`config.mk`:
```
export PLATFORM = asap7
export DESIGN_NAME = flash_arbiter
export DESIGN_NICKNAME = d
export VERILOG_FILES = /design/src/rtl/flash_arbiter.sv
export SDC_FILE = /design/constraint.sdc
export NUM_CORES = 1
export LEC_CHECK = 0
export BUFFER_PORTS_ARGS = -buffer_cell BUFx4_ASAP7_75t_R
export CAP_MARGIN = 40
export CORE_UTILIZATION = 36
export CORNER = BC
export DETAILED_ROUTE_END_ITERATION = 10
export GPL_TIMING_DRIVEN = 0
export PLACE_DENSITY = 0.82
export SLEW_MARGIN = 10
export SYNTH_ARGS = -nofsm -noshare
export SYNTH_HDL_FRONTEND = slang
export SYNTH_SLANG_ARGS = --single-unit
```
`constraint.sdc`:
```
# times in ps, capacitances in fF
create_clock -name clk -period 161 [get_ports clk]
set_clock_uncertainty 5 [all_clocks]
set_input_delay 16.1 -clock clk [delete_from_list [all_inputs] [get_ports clk]]
set_output_delay 16.1 -clock clk [all_outputs]
set_load 1 [all_outputs]
```
`src/rtl/flash_arbiter.sv`:
```
// Two-requester read arbiter in front of the single flash Avalon-MM read port; one read outstanding at a time.
// Latency: request in IDLE -> flash_mem_read next cycle; readdatavalid is forwarded combinationally in its arrival cycle.
// Backpressure: flash_mem_waitrequest extends ISSUE indefinitely; the losing requester is held with waitrequest high.
//
// Ports:
//   clk, rst_n                  system clock, synchronous active-low reset
//   rN_read / rN_address        requester N read strobe and word address (held until rN_waitrequest is low)
//   rN_waitrequest              low for exactly one cycle when requester N's read is accepted by flash
//   rN_readdatavalid/readdata   one-cycle data pulse, routed only to the requester that issued the read
//   flash_mem_*                 master side toward the flash read port
//   busy                        high whenever a transaction is in progress
//
// Build option: define FLASH_ARB_RR_EN for round-robin between the two requesters;
// otherwise r0 has fixed priority.
module flash_arbiter #(
    parameter int ADDR_W = 23,
    parameter int DATA_W = 32
) (
    input  logic              clk,
    input  logic              rst_n,
    input  logic              r0_read,
    input  logic [ADDR_W-1:0] r0_address,
    output logic              r0_waitrequest,
    output logic              r0_readdatavalid,
    output logic [DATA_W-1:0] r0_readdata,
    input  logic              r1_read,
    input  logic [ADDR_W-1:0] r1_address,
    output logic              r1_waitrequest,
    output logic              r1_readdatavalid,
    output logic [DATA_W-1:0] r1_readdata,
    output logic              flash_mem_read,
    output logic [ADDR_W-1:0] flash_mem_address,
    input  logic              flash_mem_waitrequest,
    input  logic [DATA_W-1:0] flash_mem_readdata,
    input  logic              flash_mem_readdatavalid,
    output logic              busy
);

    typedef enum logic [1:0] {
        ST_IDLE      = 2'd0,
        ST_ISSUE     = 2'd1,
        ST_WAIT_DATA = 2'd2
    } state_t;

    state_t              r_state;
    state_t              w_state_nxt;
    logic                r_grant;      // requester owning the current transaction
    logic                w_grant_nxt;
    logic                r_last;       // requester served most recently
    logic                w_last_nxt;
    logic [ADDR_W-1:0]   r_addr;
    logic [ADDR_W-1:0]   w_addr_nxt;
    logic                w_win;        // arbitration winner, meaningful only when some read is high

    // Winner selection. With only one requester active it simply wins;
    // the policy only matters when both are requesting.
    always_comb begin
`ifdef FLASH_ARB_RR_EN
        if (r0_read && r1_read) begin
            w_win = ~r_last;
        end else begin
            w_win = ~r0_read;
        end
`else
        w_win = ~r0_read;
`endif
    end

    always_ff @(posedge clk) begin
        if (!rst_n) begin
            r_state <= ST_IDLE;
            r_grant <= 1'b0;
            r_last  <= 1'b1;   // so r0 is the first round-robin winner
            r_addr  <= '0;
        end else begin
            r_state <= w_state_nxt;
            r_grant <= w_grant_nxt;
            r_last  <= w_last_nxt;
            r_addr  <= w_addr_nxt;
        end
    end

    always_comb begin
        w_state_nxt      = r_state;
        w_grant_nxt      = r_grant;
        w_last_nxt       = r_last;
        w_addr_nxt       = r_addr;
        flash_mem_read   = 1'b0;
        r0_waitrequest   = 1'b1;
        r1_waitrequest   = 1'b1;
        r0_readdatavalid = 1'b0;
        r1_readdatavalid = 1'b0;

        case (r_state)
            ST_IDLE: begin
                // Late or stray flash data is dropped here simply by not forwarding it.
                if (r0_read || r1_read) begin
                    w_grant_nxt = w_win;
                    w_addr_nxt  = w_win ? r1_address : r0_address;
                    w_state_nxt = ST_ISSUE;
                end
            end
            ST_ISSUE: begin
                flash_mem_read = 1'b1;
                if (!flash_mem_waitrequest) begin
                    // The owner's waitrequest mirrors the flash acceptance in the same cycle.
                    r0_waitrequest = r_grant;
                    r1_waitrequest = ~r_grant;
                    w_state_nxt    = ST_WAIT_DATA;
                end
            end
            ST_WAIT_DATA: begin
                if (flash_mem_readdatavalid) begin
                    r0_readdatavalid = ~r_grant;
                    r1_readdatavalid = r_grant;
                    w_last_nxt       = r_grant;
                    w_state_nxt      = ST_IDLE;
                end
            end
            default: begin
                w_state_nxt = ST_IDLE;
            end
        endcase
    end

    assign flash_mem_address = r_addr;
    assign r0_readdata       = flash_mem_readdata;
    assign r1_readdata       = flash_mem_readdata;
    assign busy              = (r_state != ST_IDLE);

endmodule

```
Word level (Yosys, flattened, before mapping)
Cells that the tools add are included.
- flip-flop bits (word level): 26
- latch bits: 0
- RAM bits: 0
- ROM bits: 0
- input port bits: 84
- output and inout port bits: 93
- word-level logic and storage cells: 29
- memories: 0
- add/subtract/negate cells: 0
- multipliers: 0
- divide/modulo/power cells: 0
- magnitude comparators: 0
- eq/ne operators: 5
- shift-type cells: 0
- multiplexer cells: 14
- bitwise logic cells: 2
- reduce and logical (&&, ||, !) cells: 5
- operators by type and width (cell ; count):
    $mux W23 ; 1
    $mux W1 ; 9
    $mux W2 ; 3
    $ne A2 B2 Y1 const B ; 3
    $pmux W2 S3 ; 1
    $reduce_and A3 Y1 ; 1
    $eq A2 B1 Y1 const B ; 1
    $eq A2 B2 Y1 const B ; 1
    $logic_not A2 Y1 ; 1
    $not A1 Y1 ; 2
    $reduce_and A2 Y1 ; 1
    $reduce_bool A2 Y1 ; 1
    $logic_or A1 B1 Y1 ; 1

Logic depth before layout (Yosys ltp)
Gate-level depths: netlist (run 1).
- depth in word-level cells: 3
- gate-level depth with buffers: 5

Worst setup path after synthesis (run 1)
Ideal clock, no wire load.
- path type: register -> register
- from: reg r_state[0]
- to: reg r_addr[15], in the netlist flash_mem_address[15]
- library setup time: 10.1 ps
- data arrival time: 140.6 ps
- required time: 145.9 ps
- path slack: 5.3 ps
- stages on the path, launching flop included: 5
- path buffers: 1
- period minus slack after synthesis: 155.7 ps
- path through: DFFHQNx1 OA211x2 BUFx6f OR2x2 OA211x2
- cells in the longest elaborated chain, start to end: 2
- RTL lines (item ; line ; source):
    start: declaration ; 45 ; state_t r_state;
    start signal: assignment ; 76 ; r_state <= w_state_nxt;
    $logic_not A2 Y1 ; 94 ; case (r_state)
    $reduce_and A2 Y1 (no source line) ; -- ;
    end signal: assignment ; 79 ; r_addr <= w_addr_nxt;
    end: declaration ; 51 ; logic [ADDR_W-1:0] r_addr;
Every way passes these cells.
A chain may end at the register's enable or synchronous reset.

Worst setup path after layout (run 1)
- from: reg r_state[0]
- to: reg r_addr[8], in the netlist flash_mem_address[8]
The elaborated chain is that of the path after synthesis.

==> run_results.csv, run 1 <==
group,metric,value,unit
outcome,status,"finished, violations left",
outcome,violations,"negative setup slack",
global_route,grt_overflow,0,
place,placed_area,41.1,sq um
worst_setup_path,setup.worst_path.class,"reg2reg",
yosys,synth_area,24.8,sq um
global_route,grt_pass1_wl,1110,um
yosys,async_flop_share,0,
power_and_ir_drop,p_leak,28.7,nW
worst_setup_path,arrival,201,ps
clock_tree,worstSkewPairLatency,39,ps
yosys,synth_area_leaders,"DFFHQNx1 (31%), BUFx2 (21%), OA211x2 (12%)",
sta,timing.hold.ws,0.710,ps
yosys,postSynthCellCount,238,
sta,period_share,1.05,
worst_setup_path,path_max_fanout,10,
sta,fin_setup_tns,-125,ps
yosys,synth.distinct_cells,13,
yosys,ys_warn_count,1,
clock_tree,cts_tree,"built",
place,portBuffers,143,
worst_setup_path,worstSetupEndpointType,"register",
worst_setup_path,slowest_delay,47,ps
drt,vias,2396,
clock_tree,cts_buffers,3,
place,gp_congestion,0.519,
clock_tree,htree_levels,1,
sta,hold_violations,0,
place,dp.cells,441,
job,maxCapViolCount,0,
floorplan,die_x,10.3,um
yosys,synthesis.nets,322,
worst_setup_path,critPathSlowestCell,"DFFHQNx1",
floorplan,dieHeight,10.3,um
layout,finish.utilization,0.629,
place,dpl.hpwl,619,um
worst_setup_path,cp-start-kind,"register",
drt,wire_per_inst,1.56,um
floorplan,die-area,106,sq um
worst_setup_path,cp_top_family,"compound AO/OA/AOI/OAI gates",
global_route,track_usage,0.0798,
layout,drive_gt1_frac,0.789,
drt,avgViaCountPerCell,5.35,
layout,syn2layout_area_growth,70.1,%
global_route,grt_max_degree,16,
yosys,synth-seq-area-share,0.306,
global_route,grt_pass1_vias,2557,
clock_tree,clk_path_buf_depth,2,
drt,ant_nets,0,
layout,fill_cells,386,
yosys,synth_common_cells,"BUFx2 (72), INVx1 (30), DFFHQNx1 (26)",
power_and_ir_drop,p_per_area,18500,mW/mm^2
drt,firstDrtPassIters,3,
clock_tree,clock_sinks,26,
min_path,hold_path_class,"in2reg",
floorplan,fp.coreArea,66.9,sq um
worst_setup_path,cp_cell_sequence,"BUFx3, OA211x2, BUFx6f, OR2x2, OA211x2",
yosys,yosysTopAreaCell,"DFFHQNx1",
worst_setup_path,cpMostUsedCell,"OA211x2",
worst_setup_path,worstPathBufferInverterCount,2,
clock_tree,clockRootBuffer,"BUFx2",
layout,antenna_cells,0,
sta,finalWorstSetupSlack,-7.26,ps
layout,nets,473,
layout,stdcell_area,42.1,sq um
worst_setup_path,required,193,ps
clock_tree,cts_hold_buffers,0,
yosys,synth_flop_cell,"DFFHQNx1",
yosys,synth_most_common_cell,"BUFx2",
sta,max_freq,5.94,GHz
drt,drc,0,
drt,routed_wl,698,um
floorplan,rows,30,
sta,slew_headroom,0.890,
clock_tree,clk_pin_slew,35,ps
yosys,ys_seq_elements,26,
yosys,avgSynthCellArea,0.104,sq um
sta,report.final.slew_viol_count,0,
sta,min_period,168,ps
sta,finalSetupViolCount,29,
floorplan,io_pins,177,
power_and_ir_drop,peakVddDrop,4.52,mV
yosys,synth_top_area_frac,0.306,
sta,rsz0062_at_grt,"true",
layout,fin_cells,448,
drt,drt_iter0_markers,41,
sta,tightestPinTransition,35.2,ps
floorplan,initial_core_util,0.370,
## flip-flops by register name (all words and copies together) (netlist names)
register / count
flash_mem_address: 23
r_grant: 1
r_state: 2
## path summary, 6_finish.rpt
check	startpoint	to	slack [ps]	depth (start not counted)
worst min-delay path	flash_mem_waitrequest	r_state[0]	0.7	3
worst max register to register	r_state[0]	flash_mem_address[8]	-7	5
worst max-delay path	r_state[0]	flash_mem_address[8]	-7	5
worst min register to register	r_state[0]	r_state[0]	61	3
## layer usage
layer / vias up / wire length (um) / GRT usage
M7: - / 0 / 0
M6: 0 / 0 / 0
M5: 0 / 77 / 0.0537
M4: 104 / 90 / 0.0487
M3: 214 / 308 / 0.159
M2: 1086 / 220 / 0.132
M1: 992 / - / -
## cell families (layout without fill, tap and decap cells)
| group | Yosys count | after routing | share of synthesized area |
|---|---|---|---|
| buf+inv | 105 | 255 | 0.283 |
| simple gates | 55 | 55 | 0.196 |
| flops | 26 | 26 | 0.306 |
| compound gates | 52 | 52 | 0.216 |
## per-stage QoR
| step | worst slack [ps] | power, W |
|---|---|---|
| finish | -7.26 | 0.000778 |
| global route | -9.27 | 0.000803 |
| CTS | -6.89 | 0.000781 |
| detailed placement | -3.79 | 0.000670 |
| global placement | -3.64 | 0.000667 |
| floorplan | 5.31 | 0.000501 |
## what timing repair did
action	CTS	global route
setup endpoints to repair	14	28
setup buffers	3	0
pin swaps	3	3
gates resized for setup	14	4
## layout make-up
type,count,area [sq um],area share
Multi-Input combinational cell,107,10.4,0.247
Sequential cell,26,7.60,0.180
Clock buffer,3,0.219,0.00519
Timing Repair Buffer,146,15.0,0.356
Buffer,75,5.69,0.135
Inverter,30,1.39,0.0329
Clock inverter,1,0.0729,0.00173
Tap cell,60,1.75,0.0415
## placed cells by master (no fill, tap or decap)
master    synthesis  layout
BUFx4             0     137
BUFx2            72      75
INVx1            30      26
OA211x2          25      25
DFFHQNx1         26      25
AO21x1           24      24
AND2x2           25      23
OR2x2            23      23
BUFx6f            3       5
BUFx4f            0       4
INVx2             0       3
BUFx3             0       3
AND2x4            0       2
INVx3             0       2
AND4x1            2       2
NAND2x1           2       2
AND3x1            3       2
OA21x2            2       2
AND3x4            0       1
OAI21x1           1       1
DFFHQNx2          0       1
## power breakdown
group,internal (W),switching [W]
sequential,0.000283,0.0000100
combinational,0.000261,0.000117
clock,0.0000294,0.0000781
## worst reg2reg max path: stages, from the launching register on
cell and delay (ps):
DFFHQNx1 47, BUFx3 21, OA211x2 34, BUFx6f 18, OR2x2 19, OA211x2 24
Power figures use the tool's default switching activity.
==> run 2: changes to the inputs <==
--- a/config.mk
+++ b/config.mk
@@ -5,13 +5,15 @@
 export SDC_FILE = /design/constraint.sdc
 export NUM_CORES = 1
 export LEC_CHECK = 0
+export ABC_AREA = 1
 export BUFFER_PORTS_ARGS = -buffer_cell BUFx4_ASAP7_75t_R
 export CAP_MARGIN = 40
-export CORE_UTILIZATION = 36
+export CORE_UTILIZATION = 39
 export CORNER = BC
 export DETAILED_ROUTE_END_ITERATION = 10
 export GPL_TIMING_DRIVEN = 0
-export PLACE_DENSITY = 0.82
+export PLACE_DENSITY_LB_ADDON = 0.15
+export REMOVE_ABC_BUFFERS = 1
 export SLEW_MARGIN = 10
 export SYNTH_ARGS = -nofsm -noshare
 export SYNTH_HDL_FRONTEND = slang
==> run 2 against run 1 <==
Net effect:
- worst hold slack better by 0.44 ps
- total power is 2.8% lower
- clock-buffer cell count increased by 1
- global-route usage barely moved
- the flow still finishes with violations (negative setup slack)
- sequential share of layout area up 2.2 points
- sequential cell count did not move
- combinational power decreased by 12%
- die area up 12%
- first-iteration DRC count fell by 68%
- sequential power rose by 5%
- maximum frequency grew 3.2%
- critical path depth shrank 3
==> run_results.csv, run 2 <==
group,metric,value,unit
outcome,status,"finished, violations left",
outcome,violations,"negative setup slack",
floorplan,initial_core_util,0.405,
sta,tightestPinTransition,87.0,ps
floorplan,die_x,10.9,um
sta,finalWorstSetupSlack,-2.03,ps
min_path,hold_end,"flash_mem_address[1]",
worst_setup_path,required,140,ps
drt,routed_wl,777,um
worst_setup_path,reg2reg_slack,5,ps
worst_setup_path,path_max_fanout,7,
place,pre_cts_ws,-118,ps
worst_setup_path,cp_cell_sequence,"OR4x1, BUFx4f",
drt,ant_nets,0,
min_path,holdPathStages,5,
power_and_ir_drop,peakVddDrop,3.83,mV
clock_tree,htree_levels,1,
layout,fin_cells,397,
floorplan,fp.coreArea,76.5,sq um
drt,drt_iter0_markers,13,
worst_setup_path,worstSetupEndpointType,"output port",
sta,max_freq,6.13,GHz
drt,drc,0,
yosys,synth_top_area_frac,0.245,
yosys,ys_warn_count,1,
yosys,ys_seq_elements,26,
clock_tree,clk_path_buf_depth,2,
global_route,grt_pass1_vias,2296,
sta,period_share,1.01,
power_and_ir_drop,power,0.000756,W
worst_setup_path,worstPathBufferInverterCount,1,
worst_setup_path,cp-start-kind,"register",
layout,largest_reg_flops,23,
yosys,async_flop_share,0,
place,portBuffers,80,
layout,fill_cells,435,
drt,wl_m4,184,um
worst_setup_path,cp_top_family,"flip-flops",
place,gp_congestion,0.522,
power_and_ir_drop,p_per_area,20100,mW/mm^2
floorplan,io_pins,177,
global_route,grt_max_degree,49,
yosys,synth-seq-area-share,0.245,
drt,dr_wl_m3,213,um
global_route,grt_overflow,0,
worst_setup_path,critPathSlowestCell,"DFFHQNx2",
job,maxCapViolCount,0,
place,placed_area,35.3,sq um
worst_setup_path,arrival,142,ps
layout,nets,418,
drt,avgViaCountPerCell,5.75,
sta,report.final.slew_viol_count,0,
min_path,min_from,"r0_address[1]",
drt,wl_m2,254,um
yosys,synth_most_common_cell,"BUFx2",
global_route,track_usage,0.0803,
place,dpl.hpwl,610,um
clock_tree,clockRootBuffer,"BUFx2",
worst_setup_path,reg2reg_from,"r_state[1]",
yosys,synth_common_cells,"BUFx2 (74), INVx1 (52), NOR2x1 (49)",
yosys,synth_flop_cell,"DFFHQNx1",
clock_tree,cts_tree,"built",
min_path,hold_path_class,"in2reg",
floorplan,dieHeight,10.9,um
floorplan,rows,32,
sta,slew_headroom,0.728,
layout,drive_gt1_frac,0.327,
yosys,yosysTopAreaCell,"DFFHQNx1",
layout,syn2layout_area_growth,21.5,%
worst_setup_path,slowest_delay,59,ps
clock_tree,clock_sinks,26,
sta,finalSetupViolCount,3,
drt,firstDrtPassIters,2,
yosys,postSynthCellCount,312,
layout,antenna_cells,0,
clock_tree,cts_buffers,3,
sta,min_period,163,ps
global_route,grt_pass1_wl,1180,um
place,dp.cells,378,
floorplan,die-area,119,sq um
worst_setup_path,setup.worst_path.class,"reg2out",
power_and_ir_drop,p_leak,22.8,nW
worst_setup_path,reg2regPathDepth,7,
yosys,avgSynthCellArea,0.0993,sq um
clock_tree,worstSkewPairLatency,37,ps
yosys,synth_area_leaders,"DFFHQNx1 (24%), BUFx2 (17%), OAI21x1 (17%)",
drt,vias,2282,
layout,stdcell_area,37.6,sq um
clock_tree,clk_pin_slew,33,ps
sta,rsz0062_at_grt,"true",
worst_setup_path,reg2reg_to,"flash_mem_address[19]",
layout,mostFrequentLayoutCells,"BUFx4 (74), INVx1 (51), NAND2x1 (49), NOR2x1 (46), OAI21x1 (46)",
layout,final_common_cell,"BUFx4",
yosys,synth_area,31.0,sq um
drt,wire_per_inst,1.96,um
yosys,synth.distinct_cells,16,
sta,hold_violations,0,
## run 2: tightest hold or removal path: stages
cell and delay, ps:
BUFx4 16, NAND2x1 7, OAI21x1 6, NOR2x1 7, NOR2x1 6
## run 2: logic make-up (layout without fill, tap and decap cells)
family,count (synthesis),after routing,share of synthesized area
flops,26,26,0.245
buf+inv,132,149,0.269
simple gates,104,108,0.299
compound gates,50,50,0.187
## run 2: worst max path at each step
| stage | from | to | cells past startpoint |
|---|---|---|---|
| 2_1_floorplan | r_state[0] | flash_mem_address[0] | 5 |
| 5_1_grt | r_state[0] | r0_waitrequest | 2 |
| 3_5_place_dp | r0_read | flash_mem_address[21] | 7 |
| 6_report | r_state[0] | r0_waitrequest | 2 |
| 4_1_cts | r_state[0] | r0_waitrequest | 2 |
| 3_3_place_gp | r0_read | flash_mem_address[13] | 6 |
## run 2: routing by layer
metal / global-route usage / share of wire
M2: 0.142 / 0.33
M5: 0.0389 / 0.11
M3: 0.0998 / 0.27
M6: 0.0463 / 0.054
M7: 0 / 0
M4: 0.103 / 0.24
## run 2: what timing repair did
| item | CTS | global route |
|---|---|---|
| hold endpoints to repair | 2 | 1 |
| pin swaps | 6 | 7 |
| endpoints found under the setup margin | 31 | 17 |
| setup buffers | 6 | 2 |
| resized for setup | 17 | 4 |
| cloned | 3 | 1 |
| hold buffers | 2 | 1 |
## run 2: report_power, final
group	internal (W)	leakage [nW]	switching [W]
Clock	0.0000406	0.217	0.0000763
Sequential	0.000283	4.25	0.0000250
Combinational	0.000165	18.3	0.000166
Total	0.000489	22.8	0.000267
## run 2: metrics by stage
step                utilization  hold WS (ps)  setup TNS, ps
floorplan                     -          14.0          -1411
global placement          0.458          27.2          -3835
detailed placement        0.461          27.2          -2870
CTS                       0.485          1.74          -7.91
global route              0.492       0.00445          -27.9
finish                    0.492          1.15          -4.31
## run 2: final cells by class
cell class | instances | area [sq um] | share of cell area
repair buffers | 92 | 9.70 | 0.258
inverters | 53 | 2.38 | 0.0631
flip-flops and latches | 26 | 7.61 | 0.202
well taps | 64 | 1.87 | 0.0496
clock buffers | 4 | 0.335 | 0.00891
multi-input cells | 158 | 15.8 | 0.419
==> run 3: changes to the inputs <==
--- a/config.mk
+++ b/config.mk
@@ -14,6 +14,7 @@
 export GPL_TIMING_DRIVEN = 0
 export PLACE_DENSITY_LB_ADDON = 0.15
 export REMOVE_ABC_BUFFERS = 1
+export SETUP_SLACK_MARGIN = 10.0
 export SLEW_MARGIN = 10
 export SYNTH_ARGS = -nofsm -noshare
 export SYNTH_HDL_FRONTEND = slang
==> constraint.sdc (replaced) <==
# times in ps, capacitances in fF
create_clock -name clk -period 161 [get_ports clk]
set_clock_uncertainty 5 [all_clocks]
set_input_delay 32.2 -clock clk [delete_from_list [all_inputs] [get_ports clk]]
set_output_delay 32.2 -clock clk [all_outputs]
set_load 1 [all_outputs]
==> run 3 against run 2 <==
Net effect:
- global-route usage about the same
- the run still ends with negative setup slack unresolved
- sequential cell count unchanged
- largest cell class unchanged
- design area up 6.1%
- utilization up 3.0 points
- clock-buffer cell count unchanged
- critical path depth unchanged
- combinational power up 16%
- sequential power down 1%
- register-to-register slack worse by 12 ps
==> run_results.csv, run 3 (same netlist as run 2, synthesis figures left out) <==
group,metric,value,unit
clock_tree,worstSkewPairLatency,38,ps
worst_setup_path,setup.worst_path.class,"reg2out",
power_and_ir_drop,p_leak,25.4,nW
worst_setup_path,crit_start,"r_state[0]",
sta,period_share,1.11,
worst_setup_path,path_max_fanout,7,
clock_tree,cts_buffers,3,
sta,rsz0062_at_grt,"true",
drt,drt_iter0_markers,18,
global_route,grt_overflow,0,
clock_tree,cts_hold_buffers,0,
sta,slew_headroom,0.758,
worst_setup_path,reg2regPathDepth,8,
global_route,track_usage,0.0806,
sta,finalSetupViolCount,21,
floorplan,dieHeight,10.9,um
sta,hold_violations,0,
worst_setup_path,endpoint,"r0_waitrequest",
drt,routed_wl,801,um
clock_tree,htree_levels,1,
layout,fill_cells,434,
worst_setup_path,cp_cell_sequence,"OR4x1, BUFx4f",
worst_setup_path,reg2reg_slack,-7,ps
floorplan,io_pins,177,
outcome,status,"finished, violations left",
place,dpl.hpwl,610,um
power_and_ir_drop,power,0.000806,W
sta,finalWorstSetupSlack,-18.1,ps
layout,nets,433,
worst_setup_path,arrival,142,ps
layout,finish.utilization,0.522,
place,pre_cts_ws,-134,ps
worst_setup_path,worstSetupEndpointType,"output port",
layout,syn2layout_area_growth,28.9,%
worst_setup_path,worstPathBufferInverterCount,1,
global_route,grt_max_degree,49,
global_route,grt_pass1_wl,1180,um
worst_setup_path,reg2reg_from,"r_state[1]",
drt,wire_per_inst,1.94,um
sta,report.final.slew_viol_count,0,
place,gp_congestion,0.522,
layout,regArea,7.61,sq um
drt,ant_nets,0,
sta,max_freq,5.58,GHz
job,maxCapViolCount,0,
min_path,hold_path_class,"in2reg",
floorplan,die_x,10.9,um
sta,min_period,179,ps
min_path,min_from,"flash_mem_waitrequest",
worst_setup_path,cp.depth,2,
layout,antenna_cells,0,
drt,vias,2355,
global_route,grt_pass1_vias,2266,
clock_tree,clk_path_buf_depth,2,
worst_setup_path,cp-start-kind,"register",
layout,largest_reg_flops,23,
worst_setup_path,critPathSlowestCell,"DFFHQNx2",
floorplan,die-area,119,sq um
drt,firstDrtPassIters,2,
floorplan,fp.coreArea,76.5,sq um
worst_setup_path,cp_top_family,"flip-flops",
layout,final_common_cell,"BUFx4",
clock_tree,clock_sinks,26,
floorplan,initial_core_util,0.405,
floorplan,rows,32,
outcome,violations,"negative setup slack",
place,dp.cells,378,
clock_tree,clk_pin_slew,33,ps
power_and_ir_drop,peakVddDrop,4.11,mV
worst_setup_path,reg2reg_to,"flash_mem_address[12]",
drt,avgViaCountPerCell,5.72,
layout,fin_cells,412,
layout,multiInputGateArea,16.3,sq um
power_and_ir_drop,p_per_area,20200,mW/mm^2
worst_setup_path,slowest_delay,59,ps
clock_tree,cts_tree,"built",
worst_setup_path,required,124,ps
sta,timing.hold.ws,10.3,ps
clock_tree,clockRootBuffer,"BUFx2",
place,portBuffers,80,
sta,tightestPinTransition,77.4,ps
drt,drc,0,
layout,mostFrequentLayoutCells,"BUFx4 (66), INVx1 (50), NAND2x1 (49), OAI21x1 (46), NOR2x1 (36)",
layout,drive_gt1_frac,0.388,
[run 3: worst min path at each step]
stage                                  to  slack (ps)  depth (start not counted)
global route                   r_state[0]           9                          3
floorplan            flash_mem_address[0]          30                          2
CTS                            r_state[0]           9                          3
global placement    flash_mem_address[12]          41                          3
finish                         r_state[0]          10                          3
detailed placement  flash_mem_address[16]          42                          3
[run 3: timing repair]
action	in CTS	in global routing
endpoints found under the setup margin	31	54
pin swaps	9	14
gates resized for setup	29	21
setup buffers	7	18
cloned	4	1
[run 3: cell type report]
type                    instances  share of cell area
clock buffers                   4             0.00840
repair buffers                107               0.284
inverters                      53              0.0610
well taps                      64              0.0467
multi-input cells             158               0.409
flip-flops and latches         26               0.191
[run 3: where the power goes]
part           internal [W]  total (W)  switching [W]
Combinational      0.000196   0.000384       0.000188
Sequential         0.000283   0.000304      0.0000205
Clock             0.0000406   0.000117      0.0000769
Total              0.000520   0.000806       0.000286
[run 3: metal layers]
| metal | vias to the layer above | wire, um | part of all wire | GRT usage |
|---|---|---|---|---|
| M7 | - | 0 | 0 | 0 |
| M6 | 2 | 42 | 0.052 | 0.0463 |
| M5 | 48 | 78 | 0.097 | 0.0389 |
| M4 | 130 | 183 | 0.23 | 0.102 |
| M3 | 160 | 234 | 0.29 | 0.101 |
| M2 | 1077 | 262 | 0.33 | 0.143 |
| M1 | 938 | - | - | - |
[run 3: per-stage QoR]
step | setup TNS [ps] | cell area (sq um)
global route | -268 | 39.9
finish | -135 | 39.9
global placement | -4254 | 35.0
floorplan | -1549 | 25.0
detailed placement | -3288 | 35.3
CTS | -104 | 37.5
[run 3: worst register-to-register path, stage delays in order, from the launching register on]
cell      delay (ps)
DFFHQNx2          52
BUFx6f            17
NAND2x2            9
BUFx6f            17
INVx6              7
NAND2x2           11
BUFx6f            18
NOR2x2            15
NOR2x1             8
